===== config.mk =====
export PLATFORM = asap7
export DESIGN_NAME = xmtr_flat
export DESIGN_NICKNAME = d
export VERILOG_FILES = /design/src/rtl/xmtr_pkg.sv /design/src/rtl/xmtr_if.sv /design/src/rtl/xmtr.sv /design/src/flat_wrapper.sv
export SDC_FILE = /design/constraint.sdc
export NUM_CORES = 1
export LEC_CHECK = 0
export BUFFER_PORTS_ARGS = -buffer_cell BUFx2_ASAP7_75t_R
export CORE_UTILIZATION = 35
export CORNER = BC
export CTS_CLUSTER_SIZE = 24
export DETAILED_ROUTE_END_ITERATION = 8
export HOLD_SLACK_MARGIN = 3.0
export SKIP_CTS_REPAIR_TIMING = 1
export SYNTH_ARGS = -nofsm -noshare
export SYNTH_HDL_FRONTEND = slang
export SYNTH_SLANG_ARGS = --single-unit

===== constraint.sdc =====
# times in ps, capacitances in fF
create_clock -name clock -period 175 [get_ports clock]
set_input_delay 17.5 -clock clock [delete_from_list [all_inputs] [get_ports clock]]
set_output_delay 17.5 -clock clock [all_outputs]
set_load 0.5 [all_outputs]

===== src/rtl/xmtr_pkg.sv =====
`default_nettype none
// ============================================================================
//  Module      : xmtr_pkg
//  Description : Shared definitions for the serial frame transmitter and its
//                receiver partner: frame header pattern, frame field sizes
//                and the transmitter state encoding.
//  Revision    : 1.0 - initial release
// ============================================================================
package xmtr_pkg;

    // Header pattern; the receiver hard-codes the same match value.
    localparam logic [7:0] HEADER          = 8'hA5;
    localparam int         FRAME_HDR_BITS  = 8;
    localparam int         FRAME_BODY_BITS = 8;

    typedef enum logic [1:0] {
        ST_IDLE = 2'd0,
        ST_HEAD = 2'd1,
        ST_BODY = 2'd2,
        ST_GAP  = 2'd3
    } xmtr_state_e;

endpackage : xmtr_pkg
`default_nettype wire


===== src/rtl/xmtr_if.sv =====
`default_nettype none
// ============================================================================
//  Module      : xmtr_if
//  Description : Parallel write port and serial line bundle of the frame
//                transmitter.
//                  data_in    - byte to transmit (writer -> xmtr)
//                  load       - write strobe     (writer -> xmtr)
//                  ready      - holding buffer empty
//                  overflow   - sticky, load seen while not ready
//                  serial_out - serial line
//                  active     - header/body bit on the line
//                  sent       - pulse with body bit 0 on the line
//  Revision    : 1.0 - initial release
// ============================================================================
interface xmtr_if;
    logic [7:0] data_in;
    logic       load;
    logic       ready;
    logic       overflow;
    logic       serial_out;
    logic       active;
    logic       sent;

    modport master (
        output data_in, load,
        input  ready, overflow, serial_out, active, sent
    );

    modport slave (
        input  data_in, load,
        output ready, overflow, serial_out, active, sent
    );
endinterface : xmtr_if
`default_nettype wire


===== src/rtl/xmtr.sv =====
`default_nettype none
// ============================================================================
//  Module      : xmtr
//  Description : Serial frame transmitter. A byte written into a one-entry
//                holding buffer goes out as a 16-bit frame (header, then
//                body, both MSB first, one bit per clock). Line idles low.
//  Ports       : clock - rising-edge clock
//                reset - synchronous, active-high
//                bus   - xmtr_if.slave (write port + serial line outputs)
//  Parameters  : HEADER   - frame header pattern
//                IDLE_GAP - forced low bits between frames (0..15)
//  Revision    : 1.0 - initial release
// ============================================================================
module xmtr #(
    parameter logic [7:0] HEADER   = xmtr_pkg::HEADER,
    parameter int         IDLE_GAP = 0
) (
    input  wire    clock,
    input  wire    reset,
    xmtr_if.slave  bus
);
    import xmtr_pkg::*;

    // Index of the bit driven on the edge after the first one of a field.
    localparam logic [3:0] c_BIT_TOP  = 4'(FRAME_HDR_BITS - 2);
    // Gap counter preload: the counter reaching 0 marks the last gap bit.
    localparam logic [3:0] c_GAP_LOAD = 4'((IDLE_GAP == 0) ? 0 : IDLE_GAP - 1);

    xmtr_state_e state_q, state_d;
    logic [3:0]  idx_q, idx_d;
    logic [7:0]  shreg_q, shreg_d;
    logic [7:0]  buf_q, buf_d;
    logic        full_q, full_d;
    logic        overflow_q, overflow_d;
    logic        serial_q, serial_d;
    logic        active_q, active_d;
    logic        sent_q, sent_d;
    logic        start_frame;

    always_ff @(posedge clock) begin
        if (reset) begin
            state_q    <= ST_IDLE;
            idx_q      <= 4'd0;
            shreg_q    <= 8'd0;
            buf_q      <= 8'd0;
            full_q     <= 1'b0;
            overflow_q <= 1'b0;
            serial_q   <= 1'b0;
            active_q   <= 1'b0;
            sent_q     <= 1'b0;
        end else begin
            state_q    <= state_d;
            idx_q      <= idx_d;
            shreg_q    <= shreg_d;
            buf_q      <= buf_d;
            full_q     <= full_d;
            overflow_q <= overflow_d;
            serial_q   <= serial_d;
            active_q   <= active_d;
            sent_q     <= sent_d;
        end
    end

    always_comb begin
        state_d     = state_q;
        idx_d       = idx_q;
        shreg_d     = shreg_q;
        buf_d       = buf_q;
        full_d      = full_q;
        overflow_d  = overflow_q;
        serial_d    = serial_q;
        active_d    = active_q;
        sent_d      = 1'b0;
        start_frame = 1'b0;

        // Holding buffer write. Acceptance uses the pre-edge full flag, so a
        // load on the edge that empties the buffer is still rejected.
        if (bus.load) begin
            if (!full_q) begin
                buf_d  = bus.data_in;
                full_d = 1'b1;
            end else begin
                overflow_d = 1'b1;
            end
        end

        // idx counts down through a field; wrapping to 4'hF (bit 3 set)
        // marks that bit 0 of the field is currently on the line.
        case (state_q)
            ST_IDLE: begin
                serial_d    = 1'b0;
                active_d    = 1'b0;
                start_frame = full_q;
            end
            ST_HEAD: begin
                if (idx_q[3]) begin
                    state_d  = ST_BODY;
                    serial_d = shreg_q[7];
                    idx_d    = c_BIT_TOP;
                end else begin
                    serial_d = HEADER[idx_q[2:0]];
                    idx_d    = idx_q - 4'd1;
                end
            end
            ST_BODY: begin
                if (idx_q[3]) begin
                    if (IDLE_GAP > 0) begin
                        state_d  = ST_GAP;
                        serial_d = 1'b0;
                        active_d = 1'b0;
                        idx_d    = c_GAP_LOAD;
                    end else if (full_q) begin
                        start_frame = 1'b1;
                    end else begin
                        state_d  = ST_IDLE;
                        serial_d = 1'b0;
                        active_d = 1'b0;
                    end
                end else begin
                    serial_d = shreg_q[idx_q[2:0]];
                    sent_d   = (idx_q == 4'd0);
                    idx_d    = idx_q - 4'd1;
                end
            end
            ST_GAP: begin
                serial_d = 1'b0;
                active_d = 1'b0;
                if (idx_q == 4'd0) begin
                    state_d     = ST_IDLE;
                    start_frame = full_q;
                end else begin
                    idx_d = idx_q - 4'd1;
                end
            end
            default: begin
                state_d  = ST_IDLE;
                serial_d = 1'b0;
                active_d = 1'b0;
            end
        endcase

        // Move the buffered byte into the shifter and put HEADER[7] out.
        if (start_frame) begin
            shreg_d  = buf_q;
            full_d   = 1'b0;
            state_d  = ST_HEAD;
            serial_d = HEADER[7];
            active_d = 1'b1;
            idx_d    = c_BIT_TOP;
        end
    end

    assign bus.ready      = !full_q;
    assign bus.overflow   = overflow_q;
    assign bus.serial_out = serial_q;
    assign bus.active     = active_q;
    assign bus.sent       = sent_q;

endmodule : xmtr
`default_nettype wire


===== src/flat_wrapper.sv =====
// flat-port wrapper written by rule: the top's interface ports become plain ports
module xmtr_flat import xmtr_pkg::*;
#(
    parameter logic [7:0] HEADER   = xmtr_pkg::HEADER,
    parameter int         IDLE_GAP = 0
)
  (clock, reset, bus_data_in, bus_load, bus_ready, bus_overflow, bus_serial_out, bus_active, bus_sent);
  xmtr_if bus_i ();
  input  wire clock;
  input  wire reset;
  input wire logic [$bits(bus_i.data_in)-1:0] bus_data_in;
  input wire logic [$bits(bus_i.load)-1:0] bus_load;
  output wire logic [$bits(bus_i.ready)-1:0] bus_ready;
  output wire logic [$bits(bus_i.overflow)-1:0] bus_overflow;
  output wire logic [$bits(bus_i.serial_out)-1:0] bus_serial_out;
  output wire logic [$bits(bus_i.active)-1:0] bus_active;
  output wire logic [$bits(bus_i.sent)-1:0] bus_sent;
  assign bus_i.data_in = bus_data_in;
  assign bus_i.load = bus_load;
  assign bus_ready = bus_i.ready;
  assign bus_overflow = bus_i.overflow;
  assign bus_serial_out = bus_i.serial_out;
  assign bus_active = bus_i.active;
  assign bus_sent = bus_i.sent;
  xmtr #(.HEADER(HEADER), .IDLE_GAP(IDLE_GAP)) u_core (.clock(clock), .reset(reset), .bus(bus_i));
endmodule

==> results.json, run 1 <==
{
  "yosysWarnings": 1,
  "slew_headroom_pct": 84.7,
  "clock_skew_ps": 3.17,
  "dpl-instance-area_sq_um": 21.7,
  "power.leakage_nw": 13.8,
  "drv_cap": 0,
  "vias": 1372,
  "finalWirelength_microns": 330,
  "ys_types": 26,
  "core_area_sq_um": 51.2,
  "postLayoutCellArea_sq_um": 22.9,
  "crit_chain": "AND4x2, AND3x4, OAI21x1, NAND2x1, OA211x2",
  "layout_setup_ws_ps": 9.56,
  "p_per_area_nw_per_um2": 29800,
  "dieArea_sq_um": 86.9,
  "h-tree-depth": 1,
  "run_status": "finished clean",
  "m4_usage_pct": 1.31,
  "p_seq_share_pct": 44.5,
  "tritoncts_num_sinks": 27,
  "ys_ff_latch": 27,
  "hpwl_microns": 239,
  "clock-root-buffer": "BUFx2",
  "synth_area_sq_um": 18.8,
  "clock.fmax_mhz": 6040,
  "hold-path-endpoint": "u_core.buf_q[5]$_SDFFE_PP0P_",
  "hold_viol": 0,
  "intPower_mw": 0.466,
  "pin_count": 16,
  "crit_buf_inv": 0,
  "synth_fp_nets": 155,
  "power.total_mw": 0.683,
  "fin_crit_ps": 165,
  "grt_util_m2_pct": 9.70,
  "rsz0062_at_grt": "no",
  "mostFrequentLayoutCell": "BUFx2",
  "grt_usage_pct": 4.54,
  "grt_max_degree": 17,
  "busiest_layer": "M2",
  "end_kind": "flop",
  "layout-drive-gt1-share_pct": 46.4,
  "setup_tns_ps": 0,
  "cpPeakStageDelay_ps": 49,
  "start_util_pct": 36.7,
  "tightest_slew_ps": 49.0,
  "syn_to_final_growth_pct": 22.2,
  "critPathRequiredTime_ps": 204,
  "path_max_fanout": 6,
  "route.detailed.drc": 0,
  "grt_use_m3_pct": 9.30,
  "path_delay_family": "simple AND/OR/NAND/NOR gates",
  "ys_seq_area_share_pct": 42.0,
  "wl_per_cell_microns": 1.43,
  "r2r_slack_ps": 10,
  "grt_first_pass_wirelength_microns": 516,
  "power.switching_mw": 0.217,
  "die_height_microns": 9.32,
  "ir_drop_mv": 4.85,
  "clockPowerShare_pct": 14.7,
  "fillCellCount": 263,
  "timing.rr.end": "u_core.shreg_q[0]$_SDFFE_PP0P_",
  "dr.pass1.iters": 3,
  "globalplace.congestion": 0.493,
  "cts_tree": "built",
  "viasPerCell": 5.94,
  "post-route-period-util_pct": 94.5,
  "crit_type": "flop to flop",
  "slew_violations": 0,
  "hold_depth": 3,
  "r2r_cells": 5,
  "path_clk_slew_ps": 33,
  "syn_area_per_cell_sq_um": 0.130,
  "setup_violations": 0,
  "swShare_pct": 31.8,
  "arrival_ps": 195,
  "ctsLongestPathBuffers": 2,
  "fin_nets": 191,
  "die_w_microns": 9.32,
  "synthCells": 144,
  "port_buffers": 15,
  "final_core_util_pct": 44.8,
  "crit_path_top_delay_cell": "DFFHQNx1",
  "initialDrtViolationCount": 16,
  "antenna_left": 0,
  "overflow": 0,
  "worstReg2RegStart": "u_core.idx_q[3]$_SDFFE_PP0P_",
  "hold_start": "bus_data_in[5]",
  "num_antenna_cells": 0,
  "hold_class": "input port to flop",
  "insertion_delay_ps": 37,
  "grt_pass1_vias": 1218,
  "layout_common_cells": "30 x BUFx2, 27 x DFFHQNx1, 21 x INVx1, 21 x NAND2x1, 20 x OA211x2",
  "cp-start-kind": "flop",
  "rows": 26,
  "post-place-ws_ps": 3.84,
  "cts_buffers": 3,
  "pwr-share-comb_pct": 40.8
}
## power by group through the flow
stage               combinational, mW  clock [mW]  sequential (mW)
finish                          0.279       0.100            0.304
global route                    0.290       0.106            0.306
CTS                             0.271       0.102            0.304
detailed placement              0.270           0            0.313
global placement                0.267           0            0.313
floorplan                       0.231           0            0.314
## worst max path at each step
stage                                            start                        endpoint  cells after the start
after global routing      u_core.idx_q[3]$_SDFFE_PP0P_    u_core.idx_q[0]$_SDFFE_PP0P_                      5
after detailed placement  u_core.idx_q[3]$_SDFFE_PP0P_      u_core.full_q$_SDFFE_PP0P_                      4
after CTS                 u_core.idx_q[3]$_SDFFE_PP0P_  u_core.shreg_q[0]$_SDFFE_PP0P_                      5
after floorplan           u_core.idx_q[3]$_SDFFE_PP0P_  u_core.shreg_q[1]$_SDFFE_PP0P_                      7
final                     u_core.idx_q[3]$_SDFFE_PP0P_  u_core.shreg_q[0]$_SDFFE_PP0P_                      5
after global placement    u_core.idx_q[3]$_SDFFE_PP0P_      u_core.full_q$_SDFFE_PP0P_                      4
## per-layer routing
metal	vias to the layer above	part of all wire (%)	wire, microns
M1	557	-	-
M2	750	39	130
M3	51	51	168
M4	14	5.8	19
M5	0	3.3	11
M6	0	0	0
M7	-	0	0
## worst register-to-register path, stage delays in order (launching register included)
cell and delay (ps):
DFFHQNx1 49, AND4x2 30, AND3x4 24, OAI21x1 20
NAND2x1 14, OA211x2 21
## cell type report
type                            count  area [sq um]  share of cell area (%)
Multi-Input combinational cell     85          9.04                    39.4
Sequential cell                    27          7.87                    34.3
Timing Repair Buffer               40          3.18                    13.9
Tap cell                           52          1.52                    6.61
Inverter                           23          1.04                    4.51
Clock buffer                        4         0.292                    1.27
## cells in the mapped netlist, drive strengths merged
cell / n / area, sq um
DFFHQN: 27 / 7.87
INV: 23 / 1.01
NAND2: 21 / 1.84
OA211: 20 / 2.33
BUF: 10 / 1.06
AO21: 7 / 0.612
OA21: 7 / 0.714
AND3: 4 / 0.365
AOI21: 4 / 0.467
AND2: 3 / 0.262
AO221: 3 / 0.437
NOR2: 2 / 0.175
OR3: 2 / 0.175
XOR2: 2 / 0.321
AND4: 1 / 0.117
AND5: 1 / 0.117
AOI211: 1 / 0.175
MAJ: 1 / 0.131
OAI21: 1 / 0.117
OR2: 1 / 0.0875
OR4: 1 / 0.102
OR5: 1 / 0.117
XNOR2: 1 / 0.160
## cell families (layout without fill, tap and decap cells)
kind of cell               count (synthesis)  count (layout)  synth area share [%]
and+or+nand+nor                           37              37                  17.9
AOI/OAI and AO/OA                         43              44                  25.9
adders and majority gates                  1               1                 0.699
xor gates and xnor gates                   3               3                  2.56
buffers and inverters                     33              67                  11.0
DFF                                       27              27                  42.0
## per-stage QoR
step                hold WS [ps]  cells
floorplan                   28.6    144
global placement            33.1    215
detailed placement          33.2    215
CTS                        -10.2    219
global route                7.38    231
finish                      8.74    231
## sequential cells by signal, indices dropped and copies added (netlist names)
name	cells
u_core.idx_q	4
u_core.bus.overflow	1
u_core.state_q	2
u_core.bus.serial_out	1
u_core.bus.sent	1
u_core.bus.active	1
u_core.shreg_q	8
u_core.full_q	1
u_core.buf_q	8
(Power assumes the default switching activity.)
==> run 2, diff against run 1 <==
- clock period: 175 -> 190 ps (I/O delays scaled with it)
==> run 2 against run 1 <==
  * Largest power group unchanged
  * Critical path depth unchanged
  * Combinational power shrank 13%
  * Via count fell by 7.1%
  * Core utilization fell by 1.0 points
  * Cell area down 2.3%
  * Non-clock buffer count decreased by 3
  * Flip-flop and latch count did not move
  * Global-route usage shrank 0.076 points
  * Die area did not move
  * First-iteration DRC count grew 31%
  * Largest cell class unchanged
==> results.json, run 2 (synthesis gave the netlist of run 1 again) <==
{
  "die_w_microns": 9.32,
  "clock_skew_ps": 3.49,
  "p_seq_share_pct": 44.8,
  "clock.fmax_mhz": 5660,
  "core_area_sq_um": 51.2,
  "layout-drive-gt1-share_pct": 44.6,
  "syn_to_final_growth_pct": 19.4,
  "dr_wl_m4_microns": 16,
  "die_height_microns": 9.32,
  "pin_count": 16,
  "finalWirelength_microns": 300,
  "cp-start-kind": "flop",
  "num_antenna_cells": 0,
  "cts_buffers": 3,
  "grt_pass1_vias": 1200,
  "p_per_area_nw_per_um2": 28000,
  "postLayoutCellArea_sq_um": 22.4,
  "tritoncts_num_sinks": 27,
  "critPathRequiredTime_ps": 221,
  "clockPowerShare_pct": 16.3,
  "drv_cap": 0,
  "start_util_pct": 36.7,
  "pwr-share-comb_pct": 38.9,
  "initialDrtViolationCount": 21,
  "power.switching_mw": 0.204,
  "h-tree-depth": 1,
  "crit_type": "flop to flop",
  "dpl-instance-area_sq_um": 21.3,
  "arrival_ps": 208,
  "ir_drop_mv": 5.02,
  "ctsLongestPathBuffers": 2,
  "slew_violations": 0,
  "layout_common_cells": "29 x BUFx2, 27 x DFFHQNx1, 23 x INVx1",
  "hpwl_microns": 225,
  "globalplace.congestion": 0.512,
  "wl_m2_microns": 127,
  "vias": 1275,
  "mostFrequentLayoutCell": "BUFx2",
  "power.leakage_nw": 13.3,
  "rsz0062_at_grt": "no",
  "tightest_slew_ps": 85.2,
  "grt_first_pass_wirelength_microns": 509,
  "post-route-period-util_pct": 93.0,
  "path_max_fanout": 11,
  "cts_tree": "built",
  "path_clk_slew_ps": 38,
  "grt_max_degree": 22,
  "dieArea_sq_um": 86.9,
  "setup_violations": 0,
  "clock-root-buffer": "BUFx2",
  "dr.pass1.iters": 3,
  "wl_per_cell_microns": 1.32,
  "overflow": 0,
  "port_buffers": 15,
  "top_regs": "u_core.buf_q x8, u_core.shreg_q x8, u_core.idx_q x4",
  "setup_tns_ps": 0,
  "slew_headroom_pct": 73.4,
  "insertion_delay_ps": 39,
  "fin_crit_ps": 177,
  "swShare_pct": 32.4,
  "hold_class": "input port to flop",
  "fin_nets": 187,
  "viasPerCell": 5.62,
  "end_kind": "flop",
  "intPower_mw": 0.424,
  "route.m3.wl_microns": 146,
  "rows": 26,
  "run_status": "finished clean",
  "hold_viol": 0,
  "route.detailed.drc": 0,
  "grt_usage_pct": 4.46,
  "antenna_left": 0
}
-- run 2: routing by layer --
layer | GRT usage, % | vias up | part of all wire [%]
M1 | - | 547 | -
M2 | 9.85 | 666 | 42
M3 | 8.76 | 49 | 49
M4 | 1.27 | 13 | 5.3
M5 | 1.91 | 0 | 3.3
M6 | 0 | 0 | 0
M7 | 0 | - | 0
-- run 2: metrics by stage --
step	total power, mW	hold slack, ps	std cells	utilization, %	worst slack, ps
finish	0.628	7.47	227	43.8	13.3
global route	0.649	5.89	227	43.8	7.55
CTS	0.626	-12.3	216	42.2	13.9
detailed placement	0.529	34.1	212	41.6	13.6
global placement	0.527	34.5	212	41.6	16.0
floorplan	0.499	30.1	144	-	9.12
-- run 2: layout make-up --
type / instances / area, sq um
Multi-Input combinational cell: 84 / 8.82
Fill cell: 258 / 28.8
Sequential cell: 27 / 7.87
Timing Repair Buffer: 37 / 2.86
Tap cell: 52 / 1.52
Clock buffer: 3 / 0.219
Clock inverter: 1 / 0.117
Inverter: 23 / 1.01
-- run 2: power by group through the flow --
stage | combinational (mW) | clock [mW] | sequential [mW]
after detailed placement | 0.239 | 0 | 0.290
after floorplan | 0.211 | 0 | 0.288
after global routing | 0.256 | 0.109 | 0.284
after CTS | 0.240 | 0.104 | 0.282
after global placement | 0.238 | 0 | 0.290
final | 0.244 | 0.102 | 0.282
-- run 2: critical path, cell delays in order (launching register included) --
cell and delay [ps]:
DFFHQNx1 50, AND4x2 28, AND3x2 25, OAI21x1 27
NAND2x1 15, OA211x2 21
-- run 2: path summary, 6_finish.rpt --
kind | from | endpoint | slack (ps) | cells past startpoint
setup / recovery | u_core.idx_q[3]$_SDFFE_PP0P_ | u_core.shreg_q[1]$_SDFFE_PP0P_ | 13 | 5
hold / removal | bus_data_in[5] | u_core.buf_q[5]$_SDFFE_PP0P_ | 7 | 3
setup reg to reg | u_core.idx_q[3]$_SDFFE_PP0P_ | u_core.shreg_q[1]$_SDFFE_PP0P_ | 13 | 5
hold reg to reg | u_core.bus.active$_SDFFE_PP0P_ | u_core.bus.active$_SDFFE_PP0P_ | 48 | 2
==> run 3, diff against run 2 <==
- CORE_MARGIN: not set -> 0.5
==> run 3 against run 2 <==
  * Cell area decreased by 0.52%
  * Clock-buffer cell count increased by 1
  * Core utilization increased by 0.097 points
  * Critical path type unchanged
  * Critical endpoint is now u_core.shreg_q[3]$_SDFFE_PP0P_
  * Largest cell class unchanged
  * Highest routed layer unchanged
==> results.json, run 3 (synthesis gave the netlist of run 1 again) <==
{
  "overflow": 0,
  "worstReg2RegStart": "u_core.idx_q[3]$_SDFFE_PP0P_",
  "initialDrtViolationCount": 39,
  "setup_violations": 0,
  "layout_setup_ws_ps": 12.0,
  "pin_count": 16,
  "hold_viol": 0,
  "die_w_microns": 8.32,
  "fin_nets": 186,
  "insertion_delay_ps": 37,
  "post-place-ws_ps": 13.1,
  "grt_usage_pct": 5.85,
  "final_core_util_pct": 43.9,
  "cp-start-kind": "flop",
  "path_clk_slew_ps": 33,
  "grt_max_degree": 22,
  "start_util_pct": 36.9,
  "post-route-period-util_pct": 93.7,
  "h-tree-depth": 1,
  "route.detailed.drc": 0,
  "layout-drive-gt1-share_pct": 44.3,
  "viasPerCell": 5.60,
  "whs_ps": 4.10,
  "finalWirelength_microns": 296,
  "tightest_slew_ps": 85.4,
  "grt_first_pass_wirelength_microns": 517,
  "drv_cap": 0,
  "dieArea_sq_um": 69.3,
  "path_max_fanout": 11,
  "antenna_left": 0,
  "hold_start": "reset",
  "setup_tns_ps": 0,
  "fin_crit_ps": 178,
  "arrival_ps": 207,
  "num_antenna_cells": 0,
  "critPathRequiredTime_ps": 219,
  "hold_class": "input port to flop",
  "startpoint": "u_core.idx_q[3]$_SDFFE_PP0P_",
  "cts_buffers": 3,
  "clock.fmax_mhz": 5620,
  "crit_type": "flop to flop",
  "slew_headroom_pct": 73.3,
  "run_status": "finished clean",
  "ir_drop_mv": 5.25,
  "hpwl_microns": 218,
  "top_regs": "u_core.buf_q x8, u_core.shreg_q x8, u_core.idx_q x4",
  "port_buffers": 15,
  "globalplace.congestion": 0.537,
  "vias": 1266,
  "cts_tree": "built",
  "end_kind": "flop",
  "syn_to_final_growth_pct": 18.8,
  "rsz0062_at_grt": "no",
  "mostFrequentLayoutCell": "BUFx2",
  "clock-root-buffer": "BUFx2",
  "die_height_microns": 8.32,
  "dpl.cell_count": 212,
  "stdcell_count": 226,
  "p_per_area_nw_per_um2": 27700,
  "tritoncts_num_sinks": 27,
  "ctsLongestPathBuffers": 2,
  "layout_common_cells": "29 x BUFx2, 27 x DFFHQNx1, 23 x INVx1",
  "grt_pass1_vias": 1246,
  "clock_skew_ps": 3.07,
  "rows": 26,
  "power.leakage_nw": 13.2,
  "slew_violations": 0,
  "dr.pass1.iters": 3,
  "wl_per_cell_microns": 1.31,
  "core_area_sq_um": 50.8
}
-- run 3: cell types whose count changed in the layout (fill, tap and decap cells not counted) --
cell,previous run,this run
INVx6,1,0
-- run 3: area by class of cell --
type,instances,area [sq um]
Fill cell,255,28.5
Clock buffer,4,0.292
Tap cell,52,1.52
Timing Repair Buffer,36,2.78
Sequential cell,27,7.87
Inverter,23,1.01
Multi-Input combinational cell,84,8.82
-- run 3: per-stage QoR --
| step | cell area (sq um) | total power [mW] |
|---|---|---|
| after floorplan | 18.8 | 0.499 |
| after global routing | 22.3 | 0.637 |
| after CTS | 21.6 | 0.616 |
| after global placement | 21.3 | 0.527 |
| after detailed placement | 21.3 | 0.530 |
| final | 22.3 | 0.618 |
-- run 3: worst max-delay path: stages, from the launching register on --
cell	delay [ps]
DFFHQNx1	50
AND4x2	29
AND3x2	25
OAI21x1	27
NAND2x1	15
OA211x2	21
-- run 3: layer usage --
layer | routed length [microns] | global-route usage [%]
M7 | 0 | 0
M6 | 0 | 0
M5 | 5 | 1.79
M4 | 14 | 1.47
M3 | 148 | 11.6
M2 | 128 | 13.4
-- run 3: path summary, 6_finish.rpt --
kind	end	cells past startpoint	slack [ps]
worst min register to register	u_core.bus.active$_SDFFE_PP0P_	2	48
worst max register to register	u_core.shreg_q[3]$_SDFFE_PP0P_	5	12
worst min-delay path	u_core.bus.serial_out$_SDFF_PP0_	3	4
worst max-delay path	u_core.shreg_q[3]$_SDFFE_PP0P_	5	12
-- run 3: where the power goes --
| group | internal (mW) | leakage (nW) | switching (mW) |
|---|---|---|---|
| Sequential | 0.260 | 4.37 | 0.0215 |
| Clock | 0.0284 | 0.174 | 0.0632 |
| Combinational | 0.136 | 8.71 | 0.108 |
| Total | 0.425 | 13.2 | 0.193 |
